File: src/rtl/sense_uart_bridge_if.sv
// Bus bundle between the UART/sensor side and sense_uart_bridge.
//   rx_ready/rx_data       : received byte strobe and data (master -> bridge)
//   tx_ready               : transmitter idle (master -> bridge)
//   tx_data/tx_enable      : byte to send and one-cycle launch pulse (bridge -> master)
//   sensor_data            : N_CH packed samples of W bits, channel c at [c*W +: W]
//   led_out/busy/err       : LED drive, non-idle flag, error pulse (bridge -> master)
interface sense_uart_bridge_if #(
    parameter int unsigned N_CH = 4,
    parameter int unsigned W    = 12
);
    logic                rx_ready;
    logic [7:0]          rx_data;
    logic                tx_ready;
    logic [7:0]          tx_data;
    logic                tx_enable;
    logic [N_CH*W-1:0]   sensor_data;
    logic [7:0]          led_out;
    logic                busy;
    logic                err;

    modport master (
        output rx_ready, rx_data, tx_ready, sensor_data,
        input  tx_data, tx_enable, led_out, busy, err
    );

    modport slave (
        input  rx_ready, rx_data, tx_ready, sensor_data,
        output tx_data, tx_enable, led_out, busy, err
    );
endinterface

File: src/rtl/sense_uart_bridge.sv
// UART command front-end for sensor readout with LED heartbeat.
// Decodes command bytes (READ / STATUS / SET_LED), snapshots a sensor channel and
// serialises the reply through a ready/enable transmitter handshake.
// Ports:
//   i_clk   : system clock, rising edge
//   i_rst_n : asynchronous active-low reset
//   io_bus  : sense_uart_bridge_if slave modport (rx, tx, sensors, LEDs, busy, err)
module sense_uart_bridge #(
    parameter int unsigned N_CH      = 4,
    parameter int unsigned W         = 12,
    parameter int unsigned HB_PERIOD = 6000000,
    parameter int unsigned LED_MODE  = 0
) (
    input  logic                i_clk,
    input  logic                i_rst_n,
    sense_uart_bridge_if.slave  io_bus
);

    localparam int unsigned NB  = (W + 7) / 8;
    localparam int unsigned HBW = $clog2(HB_PERIOD);

    typedef enum logic [2:0] {
        StIdle,
        StArg,
        StLoad,
        StSend,
        StWaitLo,
        StWaitHi
    } state_e;

    state_e         r_state;
    state_e         w_next_state;
    logic [7:0]     r_cmd;
    logic [6:0]     r_pattern;
    logic [6:0]     r_last_top;
    logic           r_overrun;
    logic [2:0]     r_count;
    logic [39:0]    r_shift;
    logic [HBW-1:0] r_hb_cnt;
    logic           r_hb;

    logic [W-1:0]   w_sample;
    logic [6:0]     w_sample_top;
    logic [31:0]    w_data_aligned;
    logic           w_ch_valid;
    logic           w_read_ok;
    logic           w_bad;
    logic           w_drop;
    logic [39:0]    w_reply;
    logic [2:0]     w_reply_len;

    // Channel mux built as a loop so an out-of-range argument never indexes past the bus.
    always_comb begin
        w_sample = '0;
        for (int c = 0; c < N_CH; c++) begin
            if (r_cmd[5:0] == 6'(c)) begin
                w_sample = io_bus.sensor_data[c*W +: W];
            end
        end
    end

    generate
        if (W >= 7) begin : g_top
            assign w_sample_top = w_sample[W-1 -: 7];
        end else begin : g_pad
            assign w_sample_top = 7'(w_sample);
        end
    endgenerate

    // Left-align the zero-extended sample so its top reply byte sits at [31:24].
    assign w_data_aligned = 32'(w_sample) << (8 * (4 - NB));
    assign w_ch_valid     = 32'(r_cmd[5:0]) < N_CH;
    assign w_read_ok      = (r_cmd[7:6] == 2'b00) && w_ch_valid;

    always_comb begin
        w_reply     = '0;
        w_reply_len = 3'd1;
        w_bad       = 1'b0;
        unique case (r_cmd[7:6])
            2'b00: begin
                if (w_ch_valid) begin
                    w_reply[39:32] = {2'b10, r_cmd[5:0]};
                    w_reply[31:0]  = w_data_aligned;
                    w_reply_len    = 3'(NB + 1);
                end else begin
                    w_reply[39:32] = 8'hEE;
                    w_bad          = 1'b1;
                end
            end
            2'b01: w_reply[39:32] = {r_overrun, 1'b0, 6'(N_CH)};
            2'b10: w_reply[39:32] = 8'hAA;
            2'b11: begin
                w_reply[39:32] = 8'hEE;
                w_bad          = 1'b1;
            end
            default: w_reply = '0;
        endcase
    end

    // A byte arriving while a reply is in flight cannot be queued.
    assign w_drop = io_bus.rx_ready && (r_state inside {StLoad, StSend, StWaitLo, StWaitHi});

    always_comb begin
        w_next_state = r_state;
        unique case (r_state)
            StIdle: begin
                if (io_bus.rx_ready) begin
                    w_next_state = (io_bus.rx_data[7:6] == 2'b10) ? StArg : StLoad;
                end
            end
            StArg:    if (io_bus.rx_ready) w_next_state = StLoad;
            StLoad:   w_next_state = StSend;
            StSend:   if (io_bus.tx_ready) w_next_state = StWaitLo;
            StWaitLo: if (!io_bus.tx_ready) w_next_state = StWaitHi;
            StWaitHi: begin
                if (io_bus.tx_ready) begin
                    w_next_state = (r_count == 3'd1) ? StIdle : StSend;
                end
            end
            default:  w_next_state = StIdle;
        endcase
    end

    always_ff @(posedge i_clk or negedge i_rst_n) begin
        if (!i_rst_n) begin
            r_state    <= StIdle;
            r_cmd      <= '0;
            r_pattern  <= '0;
            r_last_top <= '0;
            r_overrun  <= 1'b0;
            r_count    <= '0;
            r_shift    <= '0;
        end else begin
            r_state <= w_next_state;
            if (r_state == StIdle && io_bus.rx_ready) begin
                r_cmd <= io_bus.rx_data;
            end
            if (r_state == StArg && io_bus.rx_ready) begin
                r_pattern <= io_bus.rx_data[7:1];
            end
            if (r_state == StLoad) begin
                r_shift <= w_reply;
                r_count <= w_reply_len;
                if (w_read_ok) begin
                    r_last_top <= w_sample_top;
                end
            end else if (r_state == StWaitHi && io_bus.tx_ready) begin
                r_count <= r_count - 3'd1;
                // Keep the last byte on tx_data once the reply is done.
                if (r_count != 3'd1) begin
                    r_shift <= {r_shift[31:0], 8'h00};
                end
            end
            // Set has priority over the STATUS clear.
            if (w_drop) begin
                r_overrun <= 1'b1;
            end else if (r_state == StLoad && r_cmd[7:6] == 2'b01) begin
                r_overrun <= 1'b0;
            end
        end
    end

    always_ff @(posedge i_clk or negedge i_rst_n) begin
        if (!i_rst_n) begin
            r_hb_cnt <= '0;
            r_hb     <= 1'b0;
        end else if (r_hb_cnt == HBW'(HB_PERIOD - 1)) begin
            r_hb_cnt <= '0;
            r_hb     <= ~r_hb;
        end else begin
            r_hb_cnt <= r_hb_cnt + HBW'(1);
        end
    end

    assign io_bus.tx_data   = r_shift[39:32];
    assign io_bus.tx_enable = (r_state == StSend) && io_bus.tx_ready;
    assign io_bus.busy      = (r_state != StIdle);
    assign io_bus.err       = w_drop || ((r_state == StLoad) && w_bad);
    assign io_bus.led_out   = {(LED_MODE == 1) ? r_last_top : r_pattern, r_hb};

endmodule

File: src/flat_wrapper.sv
// flat-port wrapper written by rule: the top's interface ports become plain ports
module sense_uart_bridge_flat 
#(
    parameter int unsigned N_CH      = 4,
    parameter int unsigned W         = 12,
    parameter int unsigned HB_PERIOD = 6000000,
    parameter int unsigned LED_MODE  = 0
)
  (i_clk, i_rst_n, io_bus_rx_ready, io_bus_rx_data, io_bus_tx_ready, io_bus_sensor_data, io_bus_tx_data, io_bus_tx_enable, io_bus_led_out, io_bus_busy, io_bus_err);
  sense_uart_bridge_if #(.N_CH(N_CH), .W(W)) io_bus_i ();
  input  logic i_clk;
  input  logic i_rst_n;
  input wire logic [$bits(io_bus_i.rx_ready)-1:0] io_bus_rx_ready;
  input wire logic [$bits(io_bus_i.rx_data)-1:0] io_bus_rx_data;
  input wire logic [$bits(io_bus_i.tx_ready)-1:0] io_bus_tx_ready;
  input wire logic [$bits(io_bus_i.sensor_data)-1:0] io_bus_sensor_data;
  output wire logic [$bits(io_bus_i.tx_data)-1:0] io_bus_tx_data;
  output wire logic [$bits(io_bus_i.tx_enable)-1:0] io_bus_tx_enable;
  output wire logic [$bits(io_bus_i.led_out)-1:0] io_bus_led_out;
  output wire logic [$bits(io_bus_i.busy)-1:0] io_bus_busy;
  output wire logic [$bits(io_bus_i.err)-1:0] io_bus_err;
  assign io_bus_i.rx_ready = io_bus_rx_ready;
  assign io_bus_i.rx_data = io_bus_rx_data;
  assign io_bus_i.tx_ready = io_bus_tx_ready;
  assign io_bus_i.sensor_data = io_bus_sensor_data;
  assign io_bus_tx_data = io_bus_i.tx_data;
  assign io_bus_tx_enable = io_bus_i.tx_enable;
  assign io_bus_led_out = io_bus_i.led_out;
  assign io_bus_busy = io_bus_i.busy;
  assign io_bus_err = io_bus_i.err;
  sense_uart_bridge #(.N_CH(N_CH), .W(W), .HB_PERIOD(HB_PERIOD), .LED_MODE(LED_MODE)) u_core (.i_clk(i_clk), .i_rst_n(i_rst_n), .io_bus(io_bus_i));
endmodule
File: config.mk
export PLATFORM = ihp-sg13g2
export DESIGN_NAME = sense_uart_bridge_flat
export DESIGN_NICKNAME = d
export VERILOG_FILES = /design/src/rtl/sense_uart_bridge_if.sv /design/src/rtl/sense_uart_bridge.sv /design/src/flat_wrapper.sv
export SDC_FILE = /design/constraint.sdc
export NUM_CORES = 1
export LEC_CHECK = 0
export ABC_AREA = 1
export BUFFER_PORTS_ARGS = -buffer_cell sg13g2_buf_2
export CORE_MARGIN = 20
export CORE_UTILIZATION = 59
export DETAILED_ROUTE_END_ITERATION = 7
export GPL_TIMING_DRIVEN = 0
export PLACE_DENSITY = 0.95
export SLEW_MARGIN = 25
export SYNTH_ARGS = -nofsm -noshare
export SYNTH_HDL_FRONTEND = slang
export SYNTH_SLANG_ARGS = --single-unit
File: constraint.sdc
create_clock -name i_clk -period 2.3 [get_ports i_clk]
set_input_delay 0.46 -clock i_clk [delete_from_list [all_inputs] [get_ports i_clk]]
set_output_delay 0.46 -clock i_clk [all_outputs]
set_load 0.05 [all_outputs]
==> flow_summary_export.csv, run 1 <==
group,metric,value,unit
run_status,status,"finished, violations left",
run_status,failed_checks,"fanout limit",
grt,grt-ovfl-total,0,
sta,setup_tns,0,ns
synth,synth_nets,447,
setup_path,endpoint_kind,"output port",
placed_design,place.gp.congestion,0.5347,
sta,setup-violations-final,0,
setup_path,start_kind,"flop",
power,powerDensity,591.6,mW/mm2
route,wl_metal4,1192,um
power,ir_drop,0.006397,V
placed_design,io_buffers,78,
setup_path,crit_type,"reg2out",
die,tap_cells,0,
sta,period_minus_slack,2.065,ns
finish,final_common_cell,"buf_2",
sta,drv_fanout,1,
power,p_clk_share,19.6,%
die,initial_core_util,61.81,%
sta,fin_skew,0.004860,ns
sta,max_freq,0.4842,GHz
power,p_sw_share,30.14,%
route,dr_wl_metal3,5206,um
cts,htreeDepth,4,
die,io_pins,79,
setup_path,critPathMaxStageDelay,0.20,ns
sta,holdWs,0.2785,ns
sta,slew_violations,0,
setup_path,reg2reg_slack,0.41,ns
grt,grtUsageTotal,9.914,%
grt,grt_pass1_wl,21820,um
setup_path,critPathSlowestCell,"dfrbpq_1",
job,drv_cap,0,
cts,cts.sinks,70,
grt,first_global_vias,3255,
synth,ys_warn_count,1,
cts,clock_path_buffers,2,
cts,cts_tree,"done",
sta,hold_viol,0,
sta,worst_slack,0.2347,ns
cts,cts_setup_buffers,0,
setup_path,worstPathArrival,1.61,ns
die,dieArea,0.02027,mm2
synth,ys_types,26,
sta,worst_pin_slew,0.2856,ns
synth,syn_area_per_cell,15.97,um2
route,route.detailed.drc,0,
die,die_h,142.4,um
synth,synth_top_flop_cell,"dfrbpq_1",
power,internal_power,3.105,mW
setup_path,crit_chain,"inv_1 -> nand2_1 -> nor2_2 -> inv_2 -> buf_1 -> a21oi_1 -> nand2_1 -> nand2_1 -> buf_2",
sta,timing.slew.headroom,88.61,%
power,p_seq_share,51.8,%
sta,rsz0062_at_grt,"no",
cts,cts_root_buf,"buf_4",
setup_path,cp.required,1.84,ns
setup_path,crit_top_cell,"nand2_1",
power,leakage,210.4,nW
route,drt-metal2-wl,7681,um
sta,finalCritPeriodShare,89.79,%
grt,antenna_found_initial,0,
synth,syn_area,0.006182,mm2
synth,synth_cells,387,
die,die_w,142.4,um
hold_path,min_path_type,"reg2reg",
power,pwr-share-comb,28.6,%
route,drt_iter0_markers,278,
synth,ys_seq_area_share,55.48,%
cts,clock_latency,0.33,ns
finish,antenna_cells,0,
placed_design,hpwl,10830,um
finish,final_cell_mix,"buf_2 (79), dfrbpq_1 (70), inv_1 (60), nand2_1 (48), buf_1 (45)",
cts,numCtsBuffers,17,
finish,fin_nets,568,
power,power_switching,1.340,mW
grt,grt_start_max_net_pins,17,
placed_design,place_ws,0.3191,ns
route,drtAntennaViolNets,0,
cts,clkSlewWorstSetupHoldPaths,0.03,ns
finish,utilization,75.13,%
route,num_vias,3310,
finish,syn_to_final_growth,21.54,%
finish,drive_above_1_share,20.54,%
route,first_pass_iters,4,
route,wl_per_cell,27.31,um
die,core,0.01000,mm2
die,rows,26,
setup_path,path_max_fanout,8,
power,power,4.445,mW
synth,synth.ff_latch_count,70,
route,drt_wl_total,14090,um
route,viasPerCell,6.415,
worst paths after layout:
path	startpoint	endpoint	cells after the start
worst max-delay path	u_core.r_state[2]	io_bus_err	9
worst min-delay path	u_core.r_hb	u_core.r_hb	1
worst max register to register	u_core.r_state[2]	u_core.r_shift[38]	13
worst min register to register	u_core.r_hb	u_core.r_hb	1
max in group asynchronous	i_rst_n	u_core.r_hb_cnt[0]	5
min in group asynchronous	i_rst_n	u_core.r_hb_cnt[4]	3
stage by stage:
step / instance area [um2] / cells
CTS: 7510 / 516
detailed placement: 7063 / 489
finish: 7513 / 516
floorplan: 6182 / 387
global route: 7513 / 516
global placement: 6889 / 465
synth_stat cells (5+ instances only):
master | n | area (um2)
inv_1 | 50 | 272.2
a21oi_1 | 21 | 190.5
a22oi_1 | 32 | 347.2
a21o_1 | 12 | 152.4
nand2_1 | 48 | 348.4
nor2_1 | 26 | 188.7
nand3_1 | 13 | 117.9
buf_1 | 21 | 152.4
o21ai_1 | 35 | 317.5
nor3_1 | 15 | 136.1
xnor2_1 | 5 | 72.58
nand4_1 | 6 | 65.32
dfrbpq_1 | 70 | 3429
nor4_1 | 6 | 65.32
worst max-delay path, delay by kind of cell, from the launching register on:
family,cells,cell delay (ns)
buffers and inverters,4,0.46
and+or+nand+nor,4,0.43
DFF,1,0.20
AOI/OAI and AO/OA,1,0.18
layout make-up:
| class | count | area (um2) |
|---|---|---|
| flip-flops and latches | 70 | 3429 |
| multi-input cells | 243 | 2308 |
| plain buffers | 22 | 161.5 |
| inverters | 52 | 286.7 |
| fillers | 412 | 2488 |
| clock inverters | 10 | 54.43 |
| repair buffers | 102 | 881.8 |
| clock buffers | 17 | 391.9 |
flip-flops by register name (all words and copies together), names as in the netlist:
name	count
u_core.r_shift	24
u_core.r_hb_cnt	23
u_core.r_cmd	8
u_core.r_pattern	7
u_core.r_count	3
u_core.r_state	3
u_core.r_hb	1
u_core.r_overrun	1
routing by layer:
layer / share of wire (%) / track usage [%] / vias to the layer above
Metal1: - / - / 1620
Metal2: 55 / 27.72 / 1517
Metal3: 37 / 12.97 / 171
Metal4: 8.5 / 0.9591 / 2
Metal5: 0.085 / 0 / -
repair_timing:
item / 4_1_cts / 5_1_grt
setup endpoints to repair: 0 / 1
gates resized for setup: 0 / 1
hold buffers: 0 / 0
cell families after synthesis:
family / count (synthesis) / synth area share, %
muxes: 2 / 0.5871
DFF: 70 / 55.48
AOI/OAI and AO/OA: 100 / 16.30
xor gates and xnor gates: 9 / 2.114
buffers and inverters: 74 / 7.251
and+or+nand+nor: 132 / 18.26
power by group through the flow:
stage	Clock [mW]	Combinational, mW	Sequential [mW]
global route	0.920	1.39	2.32
floorplan	0	0.755	2.35
global placement	0	1.12	2.29
CTS	0.877	1.26	2.30
detailed placement	0	1.24	2.31
finish	0.871	1.27	2.30
Power figures use the tool's default switching activity.
==> run 2, diff against run 1 <==
--- a/config.mk
+++ b/config.mk
@@ -7,8 +7,11 @@
 export LEC_CHECK = 0
 export ABC_AREA = 1
 export BUFFER_PORTS_ARGS = -buffer_cell sg13g2_buf_2
+export CELL_PAD_IN_SITES_DETAIL_PLACEMENT = 2
+export CELL_PAD_IN_SITES_GLOBAL_PLACEMENT = 2
+export CORE_ASPECT_RATIO = 0.6
 export CORE_MARGIN = 20
-export CORE_UTILIZATION = 59
+export CORE_UTILIZATION = 38
 export DETAILED_ROUTE_END_ITERATION = 7
 export GPL_TIMING_DRIVEN = 0
 export PLACE_DENSITY = 0.95
==> run 2 against run 1 <==
Net effect:
- register-to-register slack worse by 0.14 ns
- sequential share of layout area down 2.1 points
- the run still ends with fanout limit unresolved
- clock skew up 0.0043 ns
- largest cell class unchanged
- core utilization down 24 points
==> flow_summary_export.csv, run 2 (synthesis gave the netlist of run 1 again) <==
group,metric,value,unit
finish,largest_reg_flops,24,
die,die_w,204.7,um
placed_design,hpwl,12840,um
finish,final_cell_mix,"buf_2 (79), dfrbpq_1 (70), inv_1 (59), nand2_1 (48), buf_1 (45)",
route,num_vias,3216,
route,first_pass_iters,4,
finish,stdcell_area,0.007873,mm2
setup_path,crit_family,"buffers and inverters",
sta,fin_skew,0.009190,ns
sta,period_minus_slack,2.090,ns
finish,antenna_cells,0,
cts,cts_root_buf,"buf_8",
sta,worst_pin_slew,0.3055,ns
finish,top_register,"u_core.r_shift",
setup_path,cp.required,1.84,ns
setup_path,critPathMaxStageDelay,0.22,ns
setup_path,reg2reg_slack,0.27,ns
finish,fillers,1011,
hold_path,hold_start,"u_core.r_hb_cnt[6]",
setup_path,worstPathArrival,1.63,ns
finish,syn_to_final_growth,27.36,%
hold_path,holdPathStages,1,
cts,cts_tree,"done",
placed_design,placed_area,0.007063,mm2
finish,reg.largest.list,"u_core.r_shift x24, u_core.r_hb_cnt x23, u_core.r_cmd x8",
placed_design,place.gp.congestion,0.4919,
hold_path,min_path_type,"reg2reg",
sta,setup_tns,0,ns
power,ir_drop,0.01180,V
die,tap_cells,0,
setup_path,reg2reg_from,"u_core.r_hb_cnt[0]",
sta,setup-violations-final,0,
grt,grtUsageTotal,8.089,%
setup_path,cp.buffers_inverters,4,
sta,drv_fanout,1,
setup_path,crit_chain,"inv_1 -> nand2_1 -> nor2_2 -> inv_2 -> buf_1 -> a21oi_1 -> nand2_1 -> nand2_1 -> buf_2",
setup_path,crit_top_cell,"nand2_1",
cts,clock_latency,0.30,ns
setup_path,endpoint_kind,"output port",
route,viasPerCell,6.233,
power,p_clk_share,29.4,%
setup_path,critPathSlowestCell,"a21oi_1",
finish,multi_input_area,0.002308,mm2
setup_path,start_kind,"flop",
run_status,status,"finished, violations left",
route,drt_wl_total,16870,um
power,leakage,510.3,nW
die,dieArea,0.02841,mm2
cts,clkSlewWorstSetupHoldPaths,0.03,ns
setup_path,r2r-end,"u_core.r_hb_cnt[17]",
power,power_switching,1.512,mW
cts,htreeDepth,4,
grt,antenna_found_initial,0,
sta,slew_violations,0,
sta,hold_viol,0,
grt,first_global_vias,3486,
grt,grt_start_max_net_pins,17,
finish,fin_nets,568,
job,drv_cap,0,
sta,finalCritPeriodShare,90.85,%
cts,clock_path_buffers,2,
power,powerDensity,652.5,mW/mm2
setup_path,path_max_fanout,8,
power,internal_power,3.625,mW
route,drt_iter0_markers,155,
cts,cts.repair.resized,0,
run_status,failed_checks,"fanout limit",
die,initial_core_util,39.85,%
sta,max_freq,0.4786,GHz
cts,holdBufCountCts,0,
setup_path,path_depth,9,
grt,grt-ovfl-total,0,
cts,cts_setup_buffers,0,
finish,final_common_cell,"buf_2",
power,p_seq_share,44.9,%
sta,rsz0062_at_grt,"no",
power,p_sw_share,29.44,%
die,core,0.01551,mm2
route,route.detailed.drc,0,
grt,grt_pass1_wl,25830,um
hold_path,hold_path_end,"u_core.r_hb_cnt[6]",
route,wl_per_cell,32.69,um
die,io_pins,79,
cts,cts.sinks,70,
cts,numCtsBuffers,17,
finish,regArea,0.003429,mm2
sta,timing.slew.headroom,87.82,%
finish,drive_above_1_share,20.74,%
placed_design,io_buffers,78,
die,die_h,138.8,um
power,pwr-share-comb,25.7,%
route,drtAntennaViolNets,0,
setup_path,crit_type,"reg2out",
setup_path,reg2reg_depth,10,
die,rows,25,
power,power,5.137,mW
-- run 2: cell count changes in the layout (fill, tap and decap cells not counted) --
cell    before  now
buf_16       0   16
buf_4        1    0
buf_8       16    1
inv_1       60   59
inv_2        2    3
-- run 2: worst max-delay path by stage --
stage,start,to
final,u_core.r_state[2],io_bus_err
after global routing,u_core.r_state[2],u_core.r_shift[32]
after CTS,u_core.r_state[2],u_core.r_shift[17]
after detailed placement,u_core.r_state[2],u_core.r_shift[32]
after global placement,u_core.r_state[2],u_core.r_shift[16]
after floorplan,u_core.r_hb_cnt[0],u_core.r_hb_cnt[18]
-- run 2: stage by stage --
stage	setup slack (ns)	cells	util [%]	hold slack, ns
after global placement	0.4363	465	44.41	0.2670
final	0.2105	516	50.75	0.2888
after floorplan	0.7864	387	-	0.2538
after CTS	0.005263	516	50.71	0.2955
after global routing	0.02445	516	50.75	0.3025
after detailed placement	0.07791	489	45.53	0.2773
-- run 2: area by class of cell --
class / instances / area share (%)
Timing Repair Buffer: 102 / 11.20
Sequential cell: 70 / 43.56
Buffer: 22 / 2.051
Multi-Input combinational cell: 243 / 29.32
Clock buffer: 17 / 9.518
Inverter: 52 / 3.664
Clock inverter: 10 / 0.6914
-- run 2: metal layers --
metal	wire [um]	GRT usage, %	vias up
Metal1	-	-	1619
Metal2	9764	21.50	1543
Metal3	6816	11.89	54
Metal4	287	0.1093	0
Metal5	0	0	-
-- run 2: worst register-to-register path: stages, from the launching register on --
cell and delay, ns:
dfrbpq_1 0.21, nand2_2 0.09, nor3_2 0.18, nand4_1 0.22, nor3_2 0.22, nand4_1 0.33
nor3_2 0.31, inv_2 0.12, nor2b_2 0.09, nor2_1 0.07, nor3_2 0.07
-- run 2: power by group through the flow --
stage | Combinational, mW | Clock [mW] | Sequential, mW
after detailed placement | 1.30 | 0 | 2.31
after CTS | 1.33 | 1.53 | 2.31
after global routing | 1.46 | 1.58 | 2.33
after floorplan | 0.755 | 0 | 2.35
final | 1.32 | 1.51 | 2.31
after global placement | 1.17 | 0 | 2.30
==> run 3, diff against run 2 <==
--- a/config.mk
+++ b/config.mk
@@ -15,6 +15,7 @@
 export DETAILED_ROUTE_END_ITERATION = 7
 export GPL_TIMING_DRIVEN = 0
 export PLACE_DENSITY = 0.95
+export RECOVER_POWER = 100
 export SLEW_MARGIN = 25
 export SYNTH_ARGS = -nofsm -noshare
 export SYNTH_HDL_FRONTEND = slang
==> run 3 against run 2 <==
Net effect:
- the run still ends with fanout limit unresolved
- final cell count stayed put
- die area unchanged
- critical path depth is the same
- sequential power barely moved
- critical endpoint unchanged
- largest cell class unchanged
- largest power group unchanged
- highest routed layer unchanged
==> flow_summary_export.csv, run 3 (synthesis gave the netlist of run 1 again) <==
group,metric,value,unit
die,io_pins,79,
finish,final_common_cell,"dfrbpq_1",
route,viasPerCell,6.285,
cts,clock_latency,0.30,ns
route,drt_wl_total,16870,um
setup_path,reg2reg_depth,9,
run_status,failed_checks,"fanout limit",
die,tap_cells,0,
finish,antenna_cells,0,
die,dieArea,0.02841,mm2
die,initial_core_util,39.85,%
hold_path,hold_start,"u_core.r_hb_cnt[6]",
placed_design,place.gp.congestion,0.4919,
sta,finalCritPeriodShare,90.72,%
setup_path,r2r-end,"u_core.r_hb_cnt[18]",
hold_path,min_path_type,"reg2reg",
job,drv_cap,0,
setup_path,crit_type,"reg2out",
sta,worst_pin_slew,0.3082,ns
sta,fin_skew,0.008195,ns
power,power,5.107,mW
placed_design,io_buffers,78,
cts,cts_setup_buffers,0,
grt,grtUsageTotal,8.089,%
power,ir_drop,0.01171,V
cts,cts.repair.resized,0,
sta,max_freq,0.4792,GHz
cts,numCtsBuffers,17,
sta,drv_fanout,1,
cts,holdBufCountCts,0,
sta,timing.slew.headroom,87.71,%
sta,hold_viol,0,
finish,multi_input_area,0.002297,mm2
finish,largest_reg_flops,24,
die,die_h,138.8,um
grt,grt-ovfl-total,0,
hold_path,hold_path_end,"u_core.r_hb_cnt[6]",
finish,utilization,50.46,%
sta,rsz0062_at_grt,"no",
sta,setup-violations-final,0,
die,rows,25,
setup_path,reg2reg_slack,0.27,ns
route,first_pass_iters,4,
finish,regArea,0.003429,mm2
cts,cts_root_buf,"buf_8",
placed_design,hpwl,12840,um
sta,slew_violations,0,
die,die_w,204.7,um
finish,top_register,"u_core.r_shift",
setup_path,reg2reg_from,"u_core.r_hb_cnt[0]",
cts,cts_tree,"done",
finish,syn_to_final_growth,26.62,%
setup_path,cp.required,1.84,ns
setup_path,path_max_fanout,8,
cts,htreeDepth,4,
cts,cts.sinks,70,
grt,first_global_vias,3486,
finish,final_cell_mix,"dfrbpq_1 (70), buf_1 (64), buf_2 (60), inv_1 (59), nand2_1 (48)",
power,leakage,511.8,nW
cts,clock_path_buffers,2,
die,core,0.01551,mm2
power,powerDensity,652.5,mW/mm2
setup_path,endpoint_kind,"output port",
finish,fin_nets,568,
cts,clkSlewWorstSetupHoldPaths,0.03,ns
hold_path,holdPathStages,1,
route,route.detailed.drc,0,
sta,period_minus_slack,2.087,ns
grt,antenna_found_initial,0,
setup_path,worstPathArrival,1.63,ns
finish,drive_above_1_share,16.67,%
route,drt_iter0_markers,169,
route,wl_per_cell,32.69,um
route,drtAntennaViolNets,0,
sta,setup_tns,0,ns
run_status,status,"finished, violations left",
finish,reg.largest.list,"u_core.r_shift x24, u_core.r_hb_cnt x23, u_core.r_cmd x8",
grt,grt_start_max_net_pins,17,
grt,grt_pass1_wl,25830,um
finish,fillers,1016,
route,num_vias,3243,
setup_path,start_kind,"flop",
## run 3: critical path, stage by stage (launching register included)
cell and delay [ns]:
dfrbpq_1 0.20, inv_1 0.08, nand2_1 0.10, nor2_2 0.20, inv_2 0.08, buf_1 0.16, a21oi_1 0.22, nand2_1 0.09
nand2_1 0.04, buf_2 0.16
## run 3: area by class of cell
type / instances / area share (%)
Clock inverter: 10 / 0.6954
Multi-Input combinational cell: 243 / 29.35
Clock buffer: 17 / 9.573
Sequential cell: 70 / 43.81
Buffer: 22 / 2.063
Timing Repair Buffer: 102 / 10.83
Inverter: 52 / 3.686
## run 3: worst max path at each step
stage / start / end / cells past startpoint
finish: u_core.r_state[2] / io_bus_err / 9
global route: u_core.r_state[2] / u_core.r_shift[32] / 13
CTS: u_core.r_state[2] / u_core.r_shift[17] / 13
detailed placement: u_core.r_state[2] / u_core.r_shift[32] / 13
global placement: u_core.r_state[2] / u_core.r_shift[16] / 11
floorplan: u_core.r_hb_cnt[0] / u_core.r_hb_cnt[18] / 9
## run 3: through the flow
| stage | instances | setup slack (ns) | cell area [um2] | hold slack (ns) |
|---|---|---|---|---|
| 2_1_floorplan | 387 | 0.7864 | 6182 | 0.2538 |
| 3_3_place_gp | 465 | 0.4363 | 6889 | 0.2670 |
| 3_5_place_dp | 489 | 0.07791 | 7063 | 0.2773 |
| 4_1_cts | 516 | 0.005263 | 7867 | 0.2955 |
| 5_1_grt | 516 | 0.02445 | 7827 | 0.3025 |
| 6_report | 516 | 0.2134 | 7827 | 0.2888 |
## run 3: power breakdown
group	internal, mW	switching (mW)
sequential	2.16	0.142
combinational	0.378	0.912
clock	1.05	0.457
total	3.60	1.51
## run 3: per-layer routing
layer   up-vias  routed length (um)  share of wire (%)  global-route usage [%]
Metal5        -                   0                  0                       0
Metal4        0                 328                1.9                  0.1093
Metal3       48                6838                 41                   11.89
Metal2     1575                9702                 58                   21.50
Metal1     1620                   -                  -                       -
